===== config.mk =====
export PLATFORM = asap7
export DESIGN_NAME = fifo_nibble_packer_flat
export DESIGN_NICKNAME = d
export VERILOG_FILES = /design/src/rtl/fifo_pkg.sv /design/src/rtl/fifo_nibble_packer_if.sv /design/src/rtl/fifo_nibble_packer.sv /design/src/flat_wrapper.sv
export SDC_FILE = /design/constraint.sdc
export NUM_CORES = 1
export LEC_CHECK = 0
export ABC_AREA = 1
export BUFFER_PORTS_ARGS = -buffer_cell BUFx2_ASAP7_75t_R
export CAP_MARGIN = 0
export CORE_MARGIN = 2
export CORE_UTILIZATION = 42
export CORNER = BC
export CTS_BUF_LIST = BUFx8_ASAP7_75t_R
export DETAILED_ROUTE_END_ITERATION = 8
export GPL_ROUTABILITY_DRIVEN = 0
export PLACE_DENSITY_LB_ADDON = 0.08
export SLEW_MARGIN = 25
export SYNTH_ARGS = -nofsm -noshare
export SYNTH_HDL_FRONTEND = slang
export SYNTH_SLANG_ARGS = --single-unit

===== constraint.sdc =====
# times in ps, capacitances in fF
create_clock -name clk_rd -period 305 [get_ports clk_rd]
set_input_delay 61 -clock clk_rd [delete_from_list [all_inputs] [get_ports clk_rd]]
set_output_delay 61 -clock clk_rd [all_outputs]
set_load 1 [all_outputs]

===== src/rtl/fifo_pkg.sv =====
// Shared definitions for the nibble FIFO packers.
// - NIB_W    : nibble width
// - pk_state_e : packer FSM states
// - slot_lsb : maps an accumulator slot index to its bit offset
package fifo_pkg;
  localparam int NIB_W = 4;

  typedef enum logic [1:0] {
    FILL  = 2'd0,
    FULL  = 2'd1,
    DRAIN = 2'd2
  } pk_state_e;

  // Slot 0 is the first nibble of a word; msb_first puts it at the top.
  function automatic int unsigned slot_lsb(input int unsigned slot,
                                           input int unsigned nibbles,
                                           input bit          msb_first);
    return msb_first ? NIB_W * (nibbles - 1 - slot) : NIB_W * slot;
  endfunction
endpackage


===== src/rtl/fifo_nibble_packer_if.sv =====
// Bundle between the nibble packer, the upstream FIFO read port and the
// downstream word sink.
// master : packer side (drives fifo_rd_en and the word port)
// slave  : environment side (FIFO flags/data, flush, word_ready)
interface fifo_nibble_packer_if
  import fifo_pkg::*;
#(
  parameter int NIBBLES = 4
);
  localparam int W = NIB_W * NIBBLES;

  logic             fifo_empty;
  logic [NIB_W-1:0] fifo_rd;
  logic             fifo_rd_en;
  logic             flush;
  logic [W-1:0]     word_out;
  logic             word_valid;
  logic             word_ready;
  logic             word_partial;
  logic [3:0]       word_nibs;
  logic [15:0]      words_sent;

  modport master (
    input  fifo_empty, fifo_rd, flush, word_ready,
    output fifo_rd_en, word_out, word_valid, word_partial, word_nibs, words_sent
  );

  modport slave (
    output fifo_empty, fifo_rd, flush, word_ready,
    input  fifo_rd_en, word_out, word_valid, word_partial, word_nibs, words_sent
  );
endinterface


===== src/rtl/fifo_nibble_packer.sv =====
// Read-side consumer for the 8x4 async FIFO: pulls nibbles, packs NIBBLES of
// them into a word and offers it on a valid/ready port. A flush emits any
// partial word zero-padded.
// Ports:
//   clk_rd : read-domain clock
//   reset  : asynchronous active-low reset
//   bus    : fifo_nibble_packer_if.master (FIFO read port, flush, word port)
module fifo_nibble_packer
  import fifo_pkg::*;
#(
  parameter int NIBBLES   = 4,
  parameter bit MSB_FIRST = 1'b1
) (
  input logic                  clk_rd,
  input logic                  reset,
  fifo_nibble_packer_if.master bus
);
  localparam int W = NIB_W * NIBBLES;

  pk_state_e    state_q, state_d;
  logic [3:0]   cnt_q, cnt_d;
  logic         inflight_q, inflight_d;
  logic [W-1:0] acc_q, acc_d;
  logic [W-1:0] word_out_q, word_out_d;
  logic         word_valid_q, word_valid_d;
  logic         word_partial_q, word_partial_d;
  logic [3:0]   word_nibs_q, word_nibs_d;
  logic [15:0]  words_sent_q, words_sent_d;
  logic         rd_en, out_free, load;

  // cnt + inflight bound keeps the accumulator from overflowing; flush wins
  // over a read in the same cycle. word_ready is deliberately not used here.
  assign rd_en = reset && !bus.fifo_empty && (state_q == FILL) && !bus.flush &&
                 ((32'(cnt_q) + 32'(inflight_q)) < 32'(NIBBLES));

  assign out_free = !word_valid_q || bus.word_ready;

  always_comb begin
    state_d        = state_q;
    cnt_d          = cnt_q;
    acc_d          = acc_q;
    inflight_d     = rd_en;
    word_out_d     = word_out_q;
    word_valid_d   = word_valid_q;
    word_partial_d = word_partial_q;
    word_nibs_d    = word_nibs_q;
    load           = 1'b0;

    // Data of an accepted read arrives one cycle later, in any state.
    if (inflight_q) begin
      acc_d[slot_lsb(32'(cnt_q), NIBBLES, MSB_FIRST) +: NIB_W] = bus.fifo_rd;
      cnt_d = cnt_q + 4'd1;
    end

    unique case (state_q)
      // Looking at cnt_d lets FULL start the cycle after the last capture.
      FILL: begin
        if (32'(cnt_d) == NIBBLES) state_d = FULL;
        else if (bus.flush)        state_d = DRAIN;
      end
      FULL: begin
        if (out_free) load = 1'b1;
      end
      DRAIN: begin
        if (!inflight_q) begin
          if (cnt_q == 4'd0) state_d = FILL;
          else if (out_free) load = 1'b1;
        end
      end
      default: state_d = FILL;
    endcase

    // Unfilled slots are already zero because acc is cleared on every load.
    if (load) begin
      word_out_d     = acc_q;
      word_valid_d   = 1'b1;
      word_partial_d = (32'(cnt_q) != NIBBLES);
      word_nibs_d    = cnt_q;
      acc_d          = '0;
      cnt_d          = 4'd0;
      state_d        = FILL;
    end else if (bus.word_ready) begin
      word_valid_d = 1'b0;
    end

    words_sent_d = words_sent_q + 16'(word_valid_q && bus.word_ready);
  end

  always_ff @(posedge clk_rd or negedge reset) begin
    if (!reset) begin
      state_q        <= FILL;
      cnt_q          <= '0;
      inflight_q     <= 1'b0;
      acc_q          <= '0;
      word_out_q     <= '0;
      word_valid_q   <= 1'b0;
      word_partial_q <= 1'b0;
      word_nibs_q    <= '0;
      words_sent_q   <= '0;
    end else begin
      state_q        <= state_d;
      cnt_q          <= cnt_d;
      inflight_q     <= inflight_d;
      acc_q          <= acc_d;
      word_out_q     <= word_out_d;
      word_valid_q   <= word_valid_d;
      word_partial_q <= word_partial_d;
      word_nibs_q    <= word_nibs_d;
      words_sent_q   <= words_sent_d;
    end
  end

  assign bus.fifo_rd_en   = rd_en;
  assign bus.word_out     = word_out_q;
  assign bus.word_valid   = word_valid_q;
  assign bus.word_partial = word_partial_q;
  assign bus.word_nibs    = word_nibs_q;
  assign bus.words_sent   = words_sent_q;
endmodule


===== src/flat_wrapper.sv =====
// flat-port wrapper written by rule: the top's interface ports become plain ports
module fifo_nibble_packer_flat import fifo_pkg::*;
#(
  parameter int NIBBLES   = 4,
  parameter bit MSB_FIRST = 1'b1
)
  (clk_rd, reset, bus_fifo_empty, bus_fifo_rd, bus_flush, bus_word_ready, bus_fifo_rd_en, bus_word_out, bus_word_valid, bus_word_partial, bus_word_nibs, bus_words_sent);
  fifo_nibble_packer_if #(.NIBBLES(NIBBLES)) bus_i ();
  input logic clk_rd;
  input logic reset;
  input wire logic [$bits(bus_i.fifo_empty)-1:0] bus_fifo_empty;
  input wire logic [$bits(bus_i.fifo_rd)-1:0] bus_fifo_rd;
  input wire logic [$bits(bus_i.flush)-1:0] bus_flush;
  input wire logic [$bits(bus_i.word_ready)-1:0] bus_word_ready;
  output wire logic [$bits(bus_i.fifo_rd_en)-1:0] bus_fifo_rd_en;
  output wire logic [$bits(bus_i.word_out)-1:0] bus_word_out;
  output wire logic [$bits(bus_i.word_valid)-1:0] bus_word_valid;
  output wire logic [$bits(bus_i.word_partial)-1:0] bus_word_partial;
  output wire logic [$bits(bus_i.word_nibs)-1:0] bus_word_nibs;
  output wire logic [$bits(bus_i.words_sent)-1:0] bus_words_sent;
  assign bus_i.fifo_empty = bus_fifo_empty;
  assign bus_i.fifo_rd = bus_fifo_rd;
  assign bus_i.flush = bus_flush;
  assign bus_i.word_ready = bus_word_ready;
  assign bus_fifo_rd_en = bus_i.fifo_rd_en;
  assign bus_word_out = bus_i.word_out;
  assign bus_word_valid = bus_i.word_valid;
  assign bus_word_partial = bus_i.word_partial;
  assign bus_word_nibs = bus_i.word_nibs;
  assign bus_words_sent = bus_i.words_sent;
  fifo_nibble_packer #(.NIBBLES(NIBBLES), .MSB_FIRST(MSB_FIRST)) u_core (.clk_rd(clk_rd), .reset(reset), .bus(bus_i));
endmodule

==> results of run 1 <==
## Yosys cell counts
cell / instances / area [um2]
AND2x2: 10 / 0.8748
AND3x1: 10 / 0.8748
INVx2: 2 / 0.1166
INVx3: 1 / 0.07290
OAI21x1: 2 / 0.2333
NOR3x1: 2 / 0.3208
AND5x1: 1 / 0.1166
AOI21x1: 21 / 2.449
INVx1: 52 / 2.274
BUFx3: 3 / 0.2624
AO21x1: 20 / 1.750
OR4x1: 3 / 0.3062
AO21x2: 16 / 1.633
BUFx6f: 3 / 0.4374
DFFASRHQNx1: 61 / 23.12
AND4x1: 3 / 0.3062
XOR2x2: 19 / 3.047
AOI22x1: 1 / 0.1458
NAND2x2: 2 / 0.2916
TIEHIx1: 1 / 0.04374
NOR2x1: 48 / 4.199
NAND2x1: 18 / 1.575
NAND3x1: 3 / 0.4811
BUFx4f: 3 / 0.3499
## power by group through the flow
stage               Combinational, mW  Clock (mW)  Sequential [mW]
floorplan                       0.482           0            0.439
global placement                0.535           0            0.458
detailed placement              0.537           0            0.459
CTS                             0.539       0.276            0.454
global route                    0.565       0.287            0.459
finish                          0.531       0.272            0.453
## layer usage
layer	wire [um]	part of all wire, %	vias up	global-route usage, %
M3	376	46	121	8.985
M1	-	-	1102	-
M5	32	3.9	0	2.187
M2	362	44	1609	11.98
M7	0	0	-	0
M6	0	0	0	0
M4	52	6.3	35	1.482
## flip-flops by register name (all words and copies together) (netlist names)
signal	count
u_core.bus.word_out	16
u_core.acc_q	16
u_core.bus.word_partial	1
u_core.bus.word_valid	1
u_core.bus.word_nibs	4
u_core.inflight_q	1
u_core.bus.words_sent	16
u_core.state_q	2
u_core.cnt_q	4
## layout make-up
type                       instances  share of cell area (%)
sequential                        61                   42.25
multi-input combinational        179                   33.99
tie                               61                   4.875
timing repair buffer              49                   6.686
clock inverter                     2                  0.2397
tap                               74                   3.942
inverter                          55                   4.502
clock buffer                      11                   3.516
## cells by family (layout without fill, tap and decap cells)
family	Yosys count	in the layout	share of synthesized area (%)
AO/OA/AOI/OAI	60	60	13.72
buffers and inverters	64	117	7.759
other	1	61	0.09659
XOR/XNOR	19	19	6.729
AND/OR/NAND/NOR	100	100	20.64
flip-flops	61	61	51.06
## worst max path at each step
stage / startpoint / to / slack, ps / depth (start not counted)
floorplan: u_core.cnt_q[2] / u_core.bus.word_out[3] / 118 / 8
global placement: u_core.inflight_q / u_core.state_q[1] / 93 / 8
detailed placement: u_core.inflight_q / u_core.state_q[1] / 91 / 8
CTS: u_core.cnt_q[1] / bus_fifo_rd_en / 48 / 4
global route: u_core.cnt_q[1] / bus_fifo_rd_en / 40 / 4
finish: u_core.cnt_q[1] / bus_fifo_rd_en / 49 / 4
## through the flow
| step | instances | power (mW) | cell area, um2 | worst slack (ps) | util [%] |
|---|---|---|---|---|---|
| after floorplan | 365 | 0.9210 | 47.91 | 117.8 | - |
| after global placement | 479 | 0.9926 | 52.68 | 93.06 | 51.12 |
| after detailed placement | 479 | 0.9966 | 52.68 | 90.58 | 51.12 |
| after CTS | 492 | 1.269 | 54.73 | 48.04 | 53.12 |
| after global routing | 492 | 1.311 | 54.73 | 40.45 | 53.12 |
| final | 492 | 1.257 | 54.73 | 48.60 | 53.12 |
## worst register-to-register path, delay by kind of cell, from the launching register on
kind,cells,stage delay (ps)
buffers and inverters,2,50
AOI/OAI and AO/OA,1,12
DFF,1,69
and+or+nand+nor,3,77
==> impl_metrics.csv, run 1 <==
group,metric,value,unit
job,cap_violations,0,
layout,drive_gt1_share,26.79,%
critical_path,startpoint_type,"flip-flop",
cts,post-cts-setup-buffers,0,
critical_path,r2r-end,"u_core.cnt_q[1]",
outcome,status,"complete, no violations",
critical_path,cp_top_family,"simple AND/OR/NAND/NOR gates",
timing,fin_crit,256.4,ps
power_and_ir_drop,p_seq_share,36.1,%
grt,grt_pass1_wl,1348,um
route,drc,0,
cts,postCtsResizedCells,0,
layout,area_growth,20.86,%
power_and_ir_drop,vdd_drop_max,0.006879,V
critical_path,crit_fanout,6,
critical_path,crit_path_end_kind,"primary output",
cts,clockBufferDepth,2,
timing,holdWs,35.91,ps
critical_path,critical_path.max_stage_delay,62,ps
cts,cts.sinks,61,
power_and_ir_drop,switchingPower,0.4908,mW
grt,groute.usage.overall,4.998,%
route,via_per_inst,5.827,
yosys,synthesis.instances,305,
critical_path,rr_startpoint,"u_core.inflight_q",
timing,finalSetupViolCount,0,
timing,final.setup.tns,0,ps
die,start_util,43.95,%
yosys,synth.avg_cell_area,0.1485,um2
route,vias,2867,
die,die_area,206.9,um2
critical_path,r2r_cells,6,
layout,n_antenna_cell,0,
route,ant_nets,0,
route,first_pass_iters,2,
cts,cts_hold_buf,0,
timing,rsz0062_at_grt,"false",
route,wl_per_cell,1.673,um
cts,htreeDepth,3,
layout,layout.nets,425,
power_and_ir_drop,clockPowerShare,21.6,%
layout,regArea,23.12,um2
die,die_y,14.38,um
yosys,ys_ff_latch,61,
die,dieWidth,14.38,um
timing,fmax,3900,MHz
critical_path,rrSetupSlack,85,ps
critical_path,critPathKind,"flip-flop to primary output",
critical_path,critPathRequiredTime,244,ps
timing,hold_violations,0,
yosys,seq_area_frac_synth,51.06,%
power_and_ir_drop,p_leak,25.47,nW
layout,final_cell_mix,"DFFASRHQNx1 (61), TIEHIx1 (61), INVx1 (52)",
yosys,yosysWarnings,1,
yosys,syn_area,45.29,um2
cts,cts_tree,"built",
layout,multi_input_area,18.60,um2
critical_path,path_buf_inv,1,
route,dr.first_iter.drc_count,61,
grt,grt_max_degree,62,
critical_path,crit_slowest_cell,"DFFASRHQNx1",
power_and_ir_drop,comb_power_share,42.3,%
timing,maxSlewHeadroom,63.84,%
timing,finClkSkew,1.818,ps
layout,fillers,589,
timing,drv_slew,0,
cts,clk_latency,39,ps
die,std_cell_rows,37,
die,core,103.0,um2
die,ios,48,
critical_path,path_cells,"NOR2x1 -> NAND2x1 -> AND5x1 -> BUFx2",
power_and_ir_drop,intPower,0.7658,mW
power_and_ir_drop,switching_share,39.06,%
yosys,synth_cell_types,24,
critical_path,critPathArrivalTime,195,ps
placed_design,io_buffers,47,
min_path,hp-class,"input port to async pin",
route,routed_wl,823,um
timing,fin_crit_sh,84.06,%
cts,clkTransAtPathRegs,10,ps
grt,grt_pass1_vias,2671,
cts,cts-root-buf,"BUFx8",
cts,cts_made_buffers,9,
power_and_ir_drop,powerDensity,22960,nW/um2
placed_design,dp_hpwl,633.9,um
timing,worst_slew_pin_slew,115.7,ps
grt,gr-total-overflow,0,
No activity file was read; power rests on OpenSTA's default activity.
==> run 2: changes to the inputs <==
--- a/config.mk
+++ b/config.mk
@@ -5,7 +5,7 @@
 export SDC_FILE = /design/constraint.sdc
 export NUM_CORES = 1
 export LEC_CHECK = 0
-export ABC_AREA = 1
+export ABC_AREA = 0
 export BUFFER_PORTS_ARGS = -buffer_cell BUFx2_ASAP7_75t_R
 export CAP_MARGIN = 0
 export CORE_MARGIN = 2
==> constraint.sdc (replaced) <==
# times in ps, capacitances in fF
create_clock -name clk_rd -period 250 [get_ports clk_rd]
set_input_delay 50 -clock clk_rd [delete_from_list [all_inputs] [get_ports clk_rd]]
set_output_delay 50 -clock clk_rd [all_outputs]
set_load 1 [all_outputs]
==> run 2 against run 1 <==
Via count grew 5.2%. Utilization grew 0.41 points. Cell count shrank 1.0%. Worst hold slack lost 9.0 ps. Sequential share of layout area shrank 0.32 points. Clock power grew 22%. First-iteration DRC count grew 67%. Global-route usage grew 0.12 points. Routed wire length grew 3.0%. Critical endpoint unchanged. Largest power group is now sequential cells. Sequential power grew 41%. Clock skew grew 0.24 ps. Worst setup slack lost 34 ps.
==> impl_metrics.csv, run 2 <==
group,metric,value,unit
critical_path,crit_slowest_cell,"DFFASRHQNx1",
grt,grt_max_degree,62,
die,start_util,43.92,%
die,die_area,206.8,um2
min_path,hp-class,"input port to flip-flop",
job,cap_violations,0,
layout,area_growth,21.88,%
die,ios,48,
critical_path,critPathKind,"flip-flop to primary output",
timing,rsz0062_at_grt,"false",
die,std_cell_rows,37,
yosys,synth_cell_types,26,
yosys,ys_async_sr_fraction,100.0,%
yosys,synth_fa_ha_area_share,0,%
route,via_per_inst,6.195,
route,drc,0,
timing,drv_slew,0,
route,ant_nets,0,
critical_path,critPathArrivalTime,186,ps
critical_path,path_buf_inv,1,
grt,use_m3,9.187,%
cts,clkTransAtPathRegs,10,ps
grt,grt_util_m2,12.15,%
critical_path,crit_cells,4,
cts,cts_made_buffers,9,
power_and_ir_drop,p_leak,24.48,nW
grt,grt_pass1_vias,2761,
critical_path,cp_top_family,"simple AND/OR/NAND/NOR gates",
timing,finalSetupViolCount,0,
placed_design,io_buffers,47,
yosys,yosysTopAreaCell,"DFFASRHQNx1",
power_and_ir_drop,power.total,1.559,mW
cts,cts.sinks,61,
critical_path,startpoint_type,"flip-flop",
critical_path,crit_fanout,6,
placed_design,dp_slack,40.58,ps
timing,hold_violations,0,
critical_path,r2r_cells,5,
cts,clockBufferDepth,2,
yosys,synth_area_leaders,"DFFASRHQNx1 (51%), AOI211x1 (8.1%), INVx1 (6.3%), AOI21x1 (5.4%), XNOR2x2 (5.0%)",
die,core,103.0,um2
layout,drive_gt1_share,28.57,%
layout,regArea,23.12,um2
cts,cts_tree,"built",
timing,maxSlewHeadroom,50.80,%
cts,clk_latency,39,ps
yosys,synth_most_common_cell,"INVx1",
layout,n_antenna_cell,0,
route,routed_wl,848,um
power_and_ir_drop,powerDensity,28260,nW/um2
yosys,yosysWarnings,1,
grt,groute.usage.overall,5.120,%
layout,final_common_cell,"INVx1",
placed_design,dp_hpwl,618.4,um
yosys,netlist_top_cells_count,"INVx1 (65), DFFASRHQNx1 (61), AOI211x1 (21), AOI21x1 (21), NOR2x1 (15)",
min_path,whs_path_depth,2,
layout,layout.nets,419,
die,dieWidth,14.38,um
yosys,ys_ff_latch,61,
power_and_ir_drop,vdd_drop_max,0.008167,V
layout,final_cell_mix,"INVx1 (66), DFFASRHQNx1 (61), TIEHIx1 (61)",
yosys,synthesis.instances,298,
route,wl_per_cell,1.741,um
grt,top_usage_layer,"M2",
yosys,seq_area_frac_synth,51.10,%
grt,grt_pass1_wl,1389,um
cts,post-cts-setup-buffers,0,
critical_path,critical_path.max_stage_delay,55,ps
yosys,synthFlopType,"DFFASRHQNx1",
yosys,yosys.area.top_type_share,51.10,%
timing,worst_slew_pin_slew,157.4,ps
yosys,synth.avg_cell_area,0.1519,um2
yosys,syn_area,45.26,um2
grt,gr-total-overflow,0,
cts,cts-root-buf,"BUFx8",
timing,holdWs,26.95,ps
yosys,synth_comb_area_leader,"compound AO/OA/AOI/OAI gates",
timing,fin_crit_sh,94.35,%
critical_path,path_cells,"OR3x1 -> AND4x1 -> AND3x1 -> BUFx2",
timing,final.setup.tns,0,ps
timing,finClkSkew,2.060,ps
critical_path,crit_path_end_kind,"primary output",
yosys,synth_compound_area_share,19.20,%
cts,cts_hold_buf,0,
timing,fmax,4240,MHz
yosys,synth-xor-area-share,5.316,%
layout,fillers,585,
outcome,status,"complete, no violations",
timing,fin_crit,235.9,ps
critical_path,critPathRequiredTime,200,ps
route,dr.first_iter.drc_count,102,
grt,m4_usage,1.839,%
cts,htreeDepth,3,
route,first_pass_iters,2,
layout,multi_input_area,18.15,um2
die,die_y,14.38,um
yosys,synth_simple_gate_area_share,15.59,%
timing,fin_ws,14.13,ps
cts,postCtsResizedCells,0,
route,vias,3017,
-- run 2: cell count changes in the layout (fill, tap and decap cells not counted), sizes merged, moves of 11 or more --
cell | previous run | this run
AO21 | 36 | 3
AOI211 | 0 | 21
INV | 57 | 68
NAND2 | 20 | 9
NOR2 | 48 | 15
OA21 | 0 | 12
XNOR2 | 0 | 14
XOR2 | 19 | 1
-- run 2: worst paths after layout --
check / startpoint / end / slack [ps]
worst max-delay path: u_core.cnt_q[0] / bus_fifo_rd_en / 14
worst min-delay path: reset / u_core.inflight_q / 27
worst max register to register: u_core.cnt_q[0] / u_core.acc_q[5] / 39
worst min register to register: u_core.bus.word_out[10] / u_core.bus.word_out[10] / 39
max in group asynchronous: reset / u_core.acc_q[3] / 163
min in group asynchronous: reset / u_core.bus.words_sent[10] / 44
-- run 2: stage by stage --
stage	cells	utilization, %	instance area [um2]
floorplan	358	-	47.88
global placement	473	51.51	53.07
detailed placement	473	51.51	53.07
CTS	487	53.53	55.16
global route	487	53.53	55.16
finish	487	53.53	55.16
-- run 2: worst reg2reg max path: cells and delay by family (launching register included) --
kind,cells,stage delay (ps)
DFF,1,56
AOI/OAI and AO/OA,2,62
and+or+nand+nor,2,59
buffers and inverters,1,29
-- run 2: power by group --
group          leakage (nW)  switching [mW]  internal, mW
registers              6.89           0.120         0.516
clock network          1.76           0.130         0.201
logic                  15.8           0.301         0.290
-- run 2: kinds of logic after synthesis --
kind of cell,Yosys count
AOI/OAI and AO/OA,66
xor gates and xnor gates,15
buffers and inverters,79
DFF,61
other,1
and+or+nand+nor,76
-- run 2: final cells by class --
class / instances / share of cell area, %
tie: 61 / 4.837
sequential: 61 / 41.92
tap: 74 / 3.912
multi-input combinational: 157 / 32.91
inverter: 65 / 5.155
timing repair buffer: 55 / 7.481
clock inverter: 3 / 0.2908
clock buffer: 11 / 3.489
-- run 2: metal layers --
layer  vias to the layer above  routed length [um]
M1                        1135                   -
M2                        1702                 366
M3                         146                 387
M4                          34                  67
M5                           0                  27
M6                           0                   0
M7                           -                   0
==> run 3: changes to the inputs <==
--- a/config.mk
+++ b/config.mk
@@ -8,13 +8,16 @@
 export ABC_AREA = 0
 export BUFFER_PORTS_ARGS = -buffer_cell BUFx2_ASAP7_75t_R
 export CAP_MARGIN = 0
+export CELL_PAD_IN_SITES_DETAIL_PLACEMENT = 0
+export CELL_PAD_IN_SITES_GLOBAL_PLACEMENT = 1
 export CORE_MARGIN = 2
 export CORE_UTILIZATION = 42
 export CORNER = BC
 export CTS_BUF_LIST = BUFx8_ASAP7_75t_R
 export DETAILED_ROUTE_END_ITERATION = 8
 export GPL_ROUTABILITY_DRIVEN = 0
-export PLACE_DENSITY_LB_ADDON = 0.08
+export PLACE_DENSITY = 0.74
+export SETUP_SLACK_MARGIN = 15.0
 export SLEW_MARGIN = 25
 export SYNTH_ARGS = -nofsm -noshare
 export SYNTH_HDL_FRONTEND = slang
==> run 3 against run 2 <==
Cell count grew 0.62%. Utilization grew 0.41 points. First-iteration DRC count fell by 38%. Sequential share of layout area is 0.32 points lower. Combinational power is 2% higher. Power rose by 2.0%. Count of clock-buffer cells in the layout up 1. Design area rose by 0.77%. Highest routed layer unchanged. Via count fell by 1.4%. Die area stayed put. Non-clock buffer count grew 2.
==> impl_metrics.csv, run 3 (synthesis results as in run 2) <==
group,metric,value,unit
placed_design,dp.cells,475,
timing,finClkSkew,2.389,ps
critical_path,critPathKind,"flip-flop to primary output",
layout,n_antenna_cell,0,
route,m2_length,351,um
grt,m4_usage,1.839,%
min_path,min_from,"reset",
critical_path,crit_fanout,5,
timing,rsz0062_at_grt,"false",
grt,top_usage_layer,"M2",
timing,finalSetupViolCount,0,
critical_path,path_cells,"BUFx3 -> OR3x2 -> AND4x1 -> AND3x1 -> BUFx2",
critical_path,path_buf_inv,2,
cts,cts_hold_buf,0,
die,std_cell_rows,37,
route,wl_m3,406,um
critical_path,critPathRequiredTime,200,ps
cts,cts_tree,"built",
min_path,whs_path_depth,2,
placed_design,io_buffers,47,
route,drc,0,
power_and_ir_drop,p_leak,25.05,nW
cts,cts.sinks,61,
critical_path,crit_slowest_cell,"DFFASRHQNx1",
timing,worst_slew_pin_slew,139.9,ps
route,first_pass_iters,2,
cts,clockBufferDepth,2,
min_path,hp-class,"input port to flip-flop",
route,dr.first_iter.drc_count,63,
die,die_y,14.38,um
route,wl_per_cell,1.733,um
outcome,status,"complete, no violations",
layout,area_growth,22.81,%
grt,grt_pass1_wl,1390,um
route,wl_m4,60,um
cts,clk_latency,40,ps
cts,htreeDepth,3,
route,ant_nets,0,
timing,fin_ws,21.70,ps
placed_design,dp_hpwl,618.2,um
placed_design,dp_slack,23.77,ps
grt,use_m3,9.831,%
die,die_area,206.8,um2
critical_path,critical_path.max_stage_delay,43,ps
cts,cts-root-buf,"BUFx8",
power_and_ir_drop,powerDensity,28610,nW/um2
timing,maxSlewHeadroom,56.27,%
power_and_ir_drop,vdd_drop_max,0.008127,V
route,routed_wl,849,um
critical_path,r2r_cells,4,
grt,grt_util_m2,11.81,%
min_path,worstHoldEndpoint,"u_core.inflight_q",
timing,fin_crit,228.3,ps
cts,clkTransAtPathRegs,11,ps
die,dieWidth,14.38,um
critical_path,r2r-end,"u_core.bus.words_sent[14]",
route,via_per_inst,6.071,
critical_path,rr_startpoint,"u_core.bus.words_sent[3]",
die,core,103.0,um2
critical_path,cp_top_family,"simple AND/OR/NAND/NOR gates",
timing,drv_slew,0,
die,start_util,43.92,%
job,cap_violations,0,
route,vias,2975,
layout,stdcell_count,490,
layout,final_common_cell,"INVx1",
grt,gr-total-overflow,0,
grt,grt_max_degree,62,
die,ios,48,
layout,fillers,574,
timing,hold_violations,0,
timing,final.setup.tns,0,ps
grt,grt_pass1_vias,2738,
cts,cts_made_buffers,9,
critical_path,startpoint_type,"flip-flop",
layout,drive_gt1_share,29.33,%
timing,fmax,4380,MHz
layout,final_cell_mix,"INVx1 (67), DFFASRHQNx1 (61), TIEHIx1 (61)",
critical_path,critPathArrivalTime,178,ps
critical_path,rrSetupSlack,38,ps
grt,groute.usage.overall,5.192,%
timing,fin_crit_sh,91.32,%
critical_path,crit_path_end_kind,"primary output",
layout,layout.nets,421,
-- run 3: what timing repair did --
action                     CTS  global route
setup endpoints to repair    1             1
setup buffers                0             0
gates resized for setup      1             1
-- run 3: cell type report --
| type | instances | area (um2) | share of cell area [%] |
|---|---|---|---|
| sequential | 61 | 23.12 | 41.61 |
| multi-input combinational | 157 | 18.18 | 32.71 |
| timing repair buffer | 57 | 4.359 | 7.844 |
| inverter | 65 | 2.843 | 5.115 |
| tie | 61 | 2.668 | 4.801 |
| tap | 74 | 2.158 | 3.882 |
| clock buffer | 12 | 2.100 | 3.778 |
| clock inverter | 3 | 0.1458 | 0.2623 |
-- run 3: per-layer routing --
metal	part of all wire [%]	vias to the layer above
M2	41	1660
M3	48	137
M4	7.1	38
M1	-	1140
M7	0	-
M5	3.5	0
M6	0	0
-- run 3: worst register-to-register path: stages (launching register included) --
cell	delay [ps]
DFFASRHQNx1	50
OR4x1	30
OR5x1	56
OR5x1	41
XNOR2x2	22
-- run 3: report_power, final --
group | total [mW] | internal [mW] | switching (mW)
Clock | 0.351 | 0.218 | 0.132
Combinational | 0.604 | 0.299 | 0.305
Sequential | 0.635 | 0.516 | 0.119
-- run 3: stage by stage --
step	utilization [%]	area, um2	total power [mW]	hold WS (ps)
after floorplan	-	47.88	1.074	33.10
after global placement	51.73	53.30	1.249	39.50
after detailed placement	51.73	53.30	1.255	39.60
after CTS	53.93	55.56	1.607	22.69
after global routing	53.94	55.58	1.659	21.00
final	53.94	55.58	1.590	23.03
-- run 3: worst max-delay path by stage --
| stage | startpoint | endpoint | depth (start not counted) |
|---|---|---|---|
| after floorplan | u_core.bus.words_sent[3] | u_core.bus.words_sent[10] | 5 |
| after global placement | u_core.cnt_q[1] | u_core.cnt_q[2] | 5 |
| after detailed placement | u_core.cnt_q[1] | u_core.cnt_q[2] | 5 |
| after CTS | u_core.cnt_q[0] | bus_fifo_rd_en | 5 |
| after global routing | u_core.cnt_q[0] | bus_fifo_rd_en | 5 |
| final | u_core.cnt_q[0] | bus_fifo_rd_en | 5 |
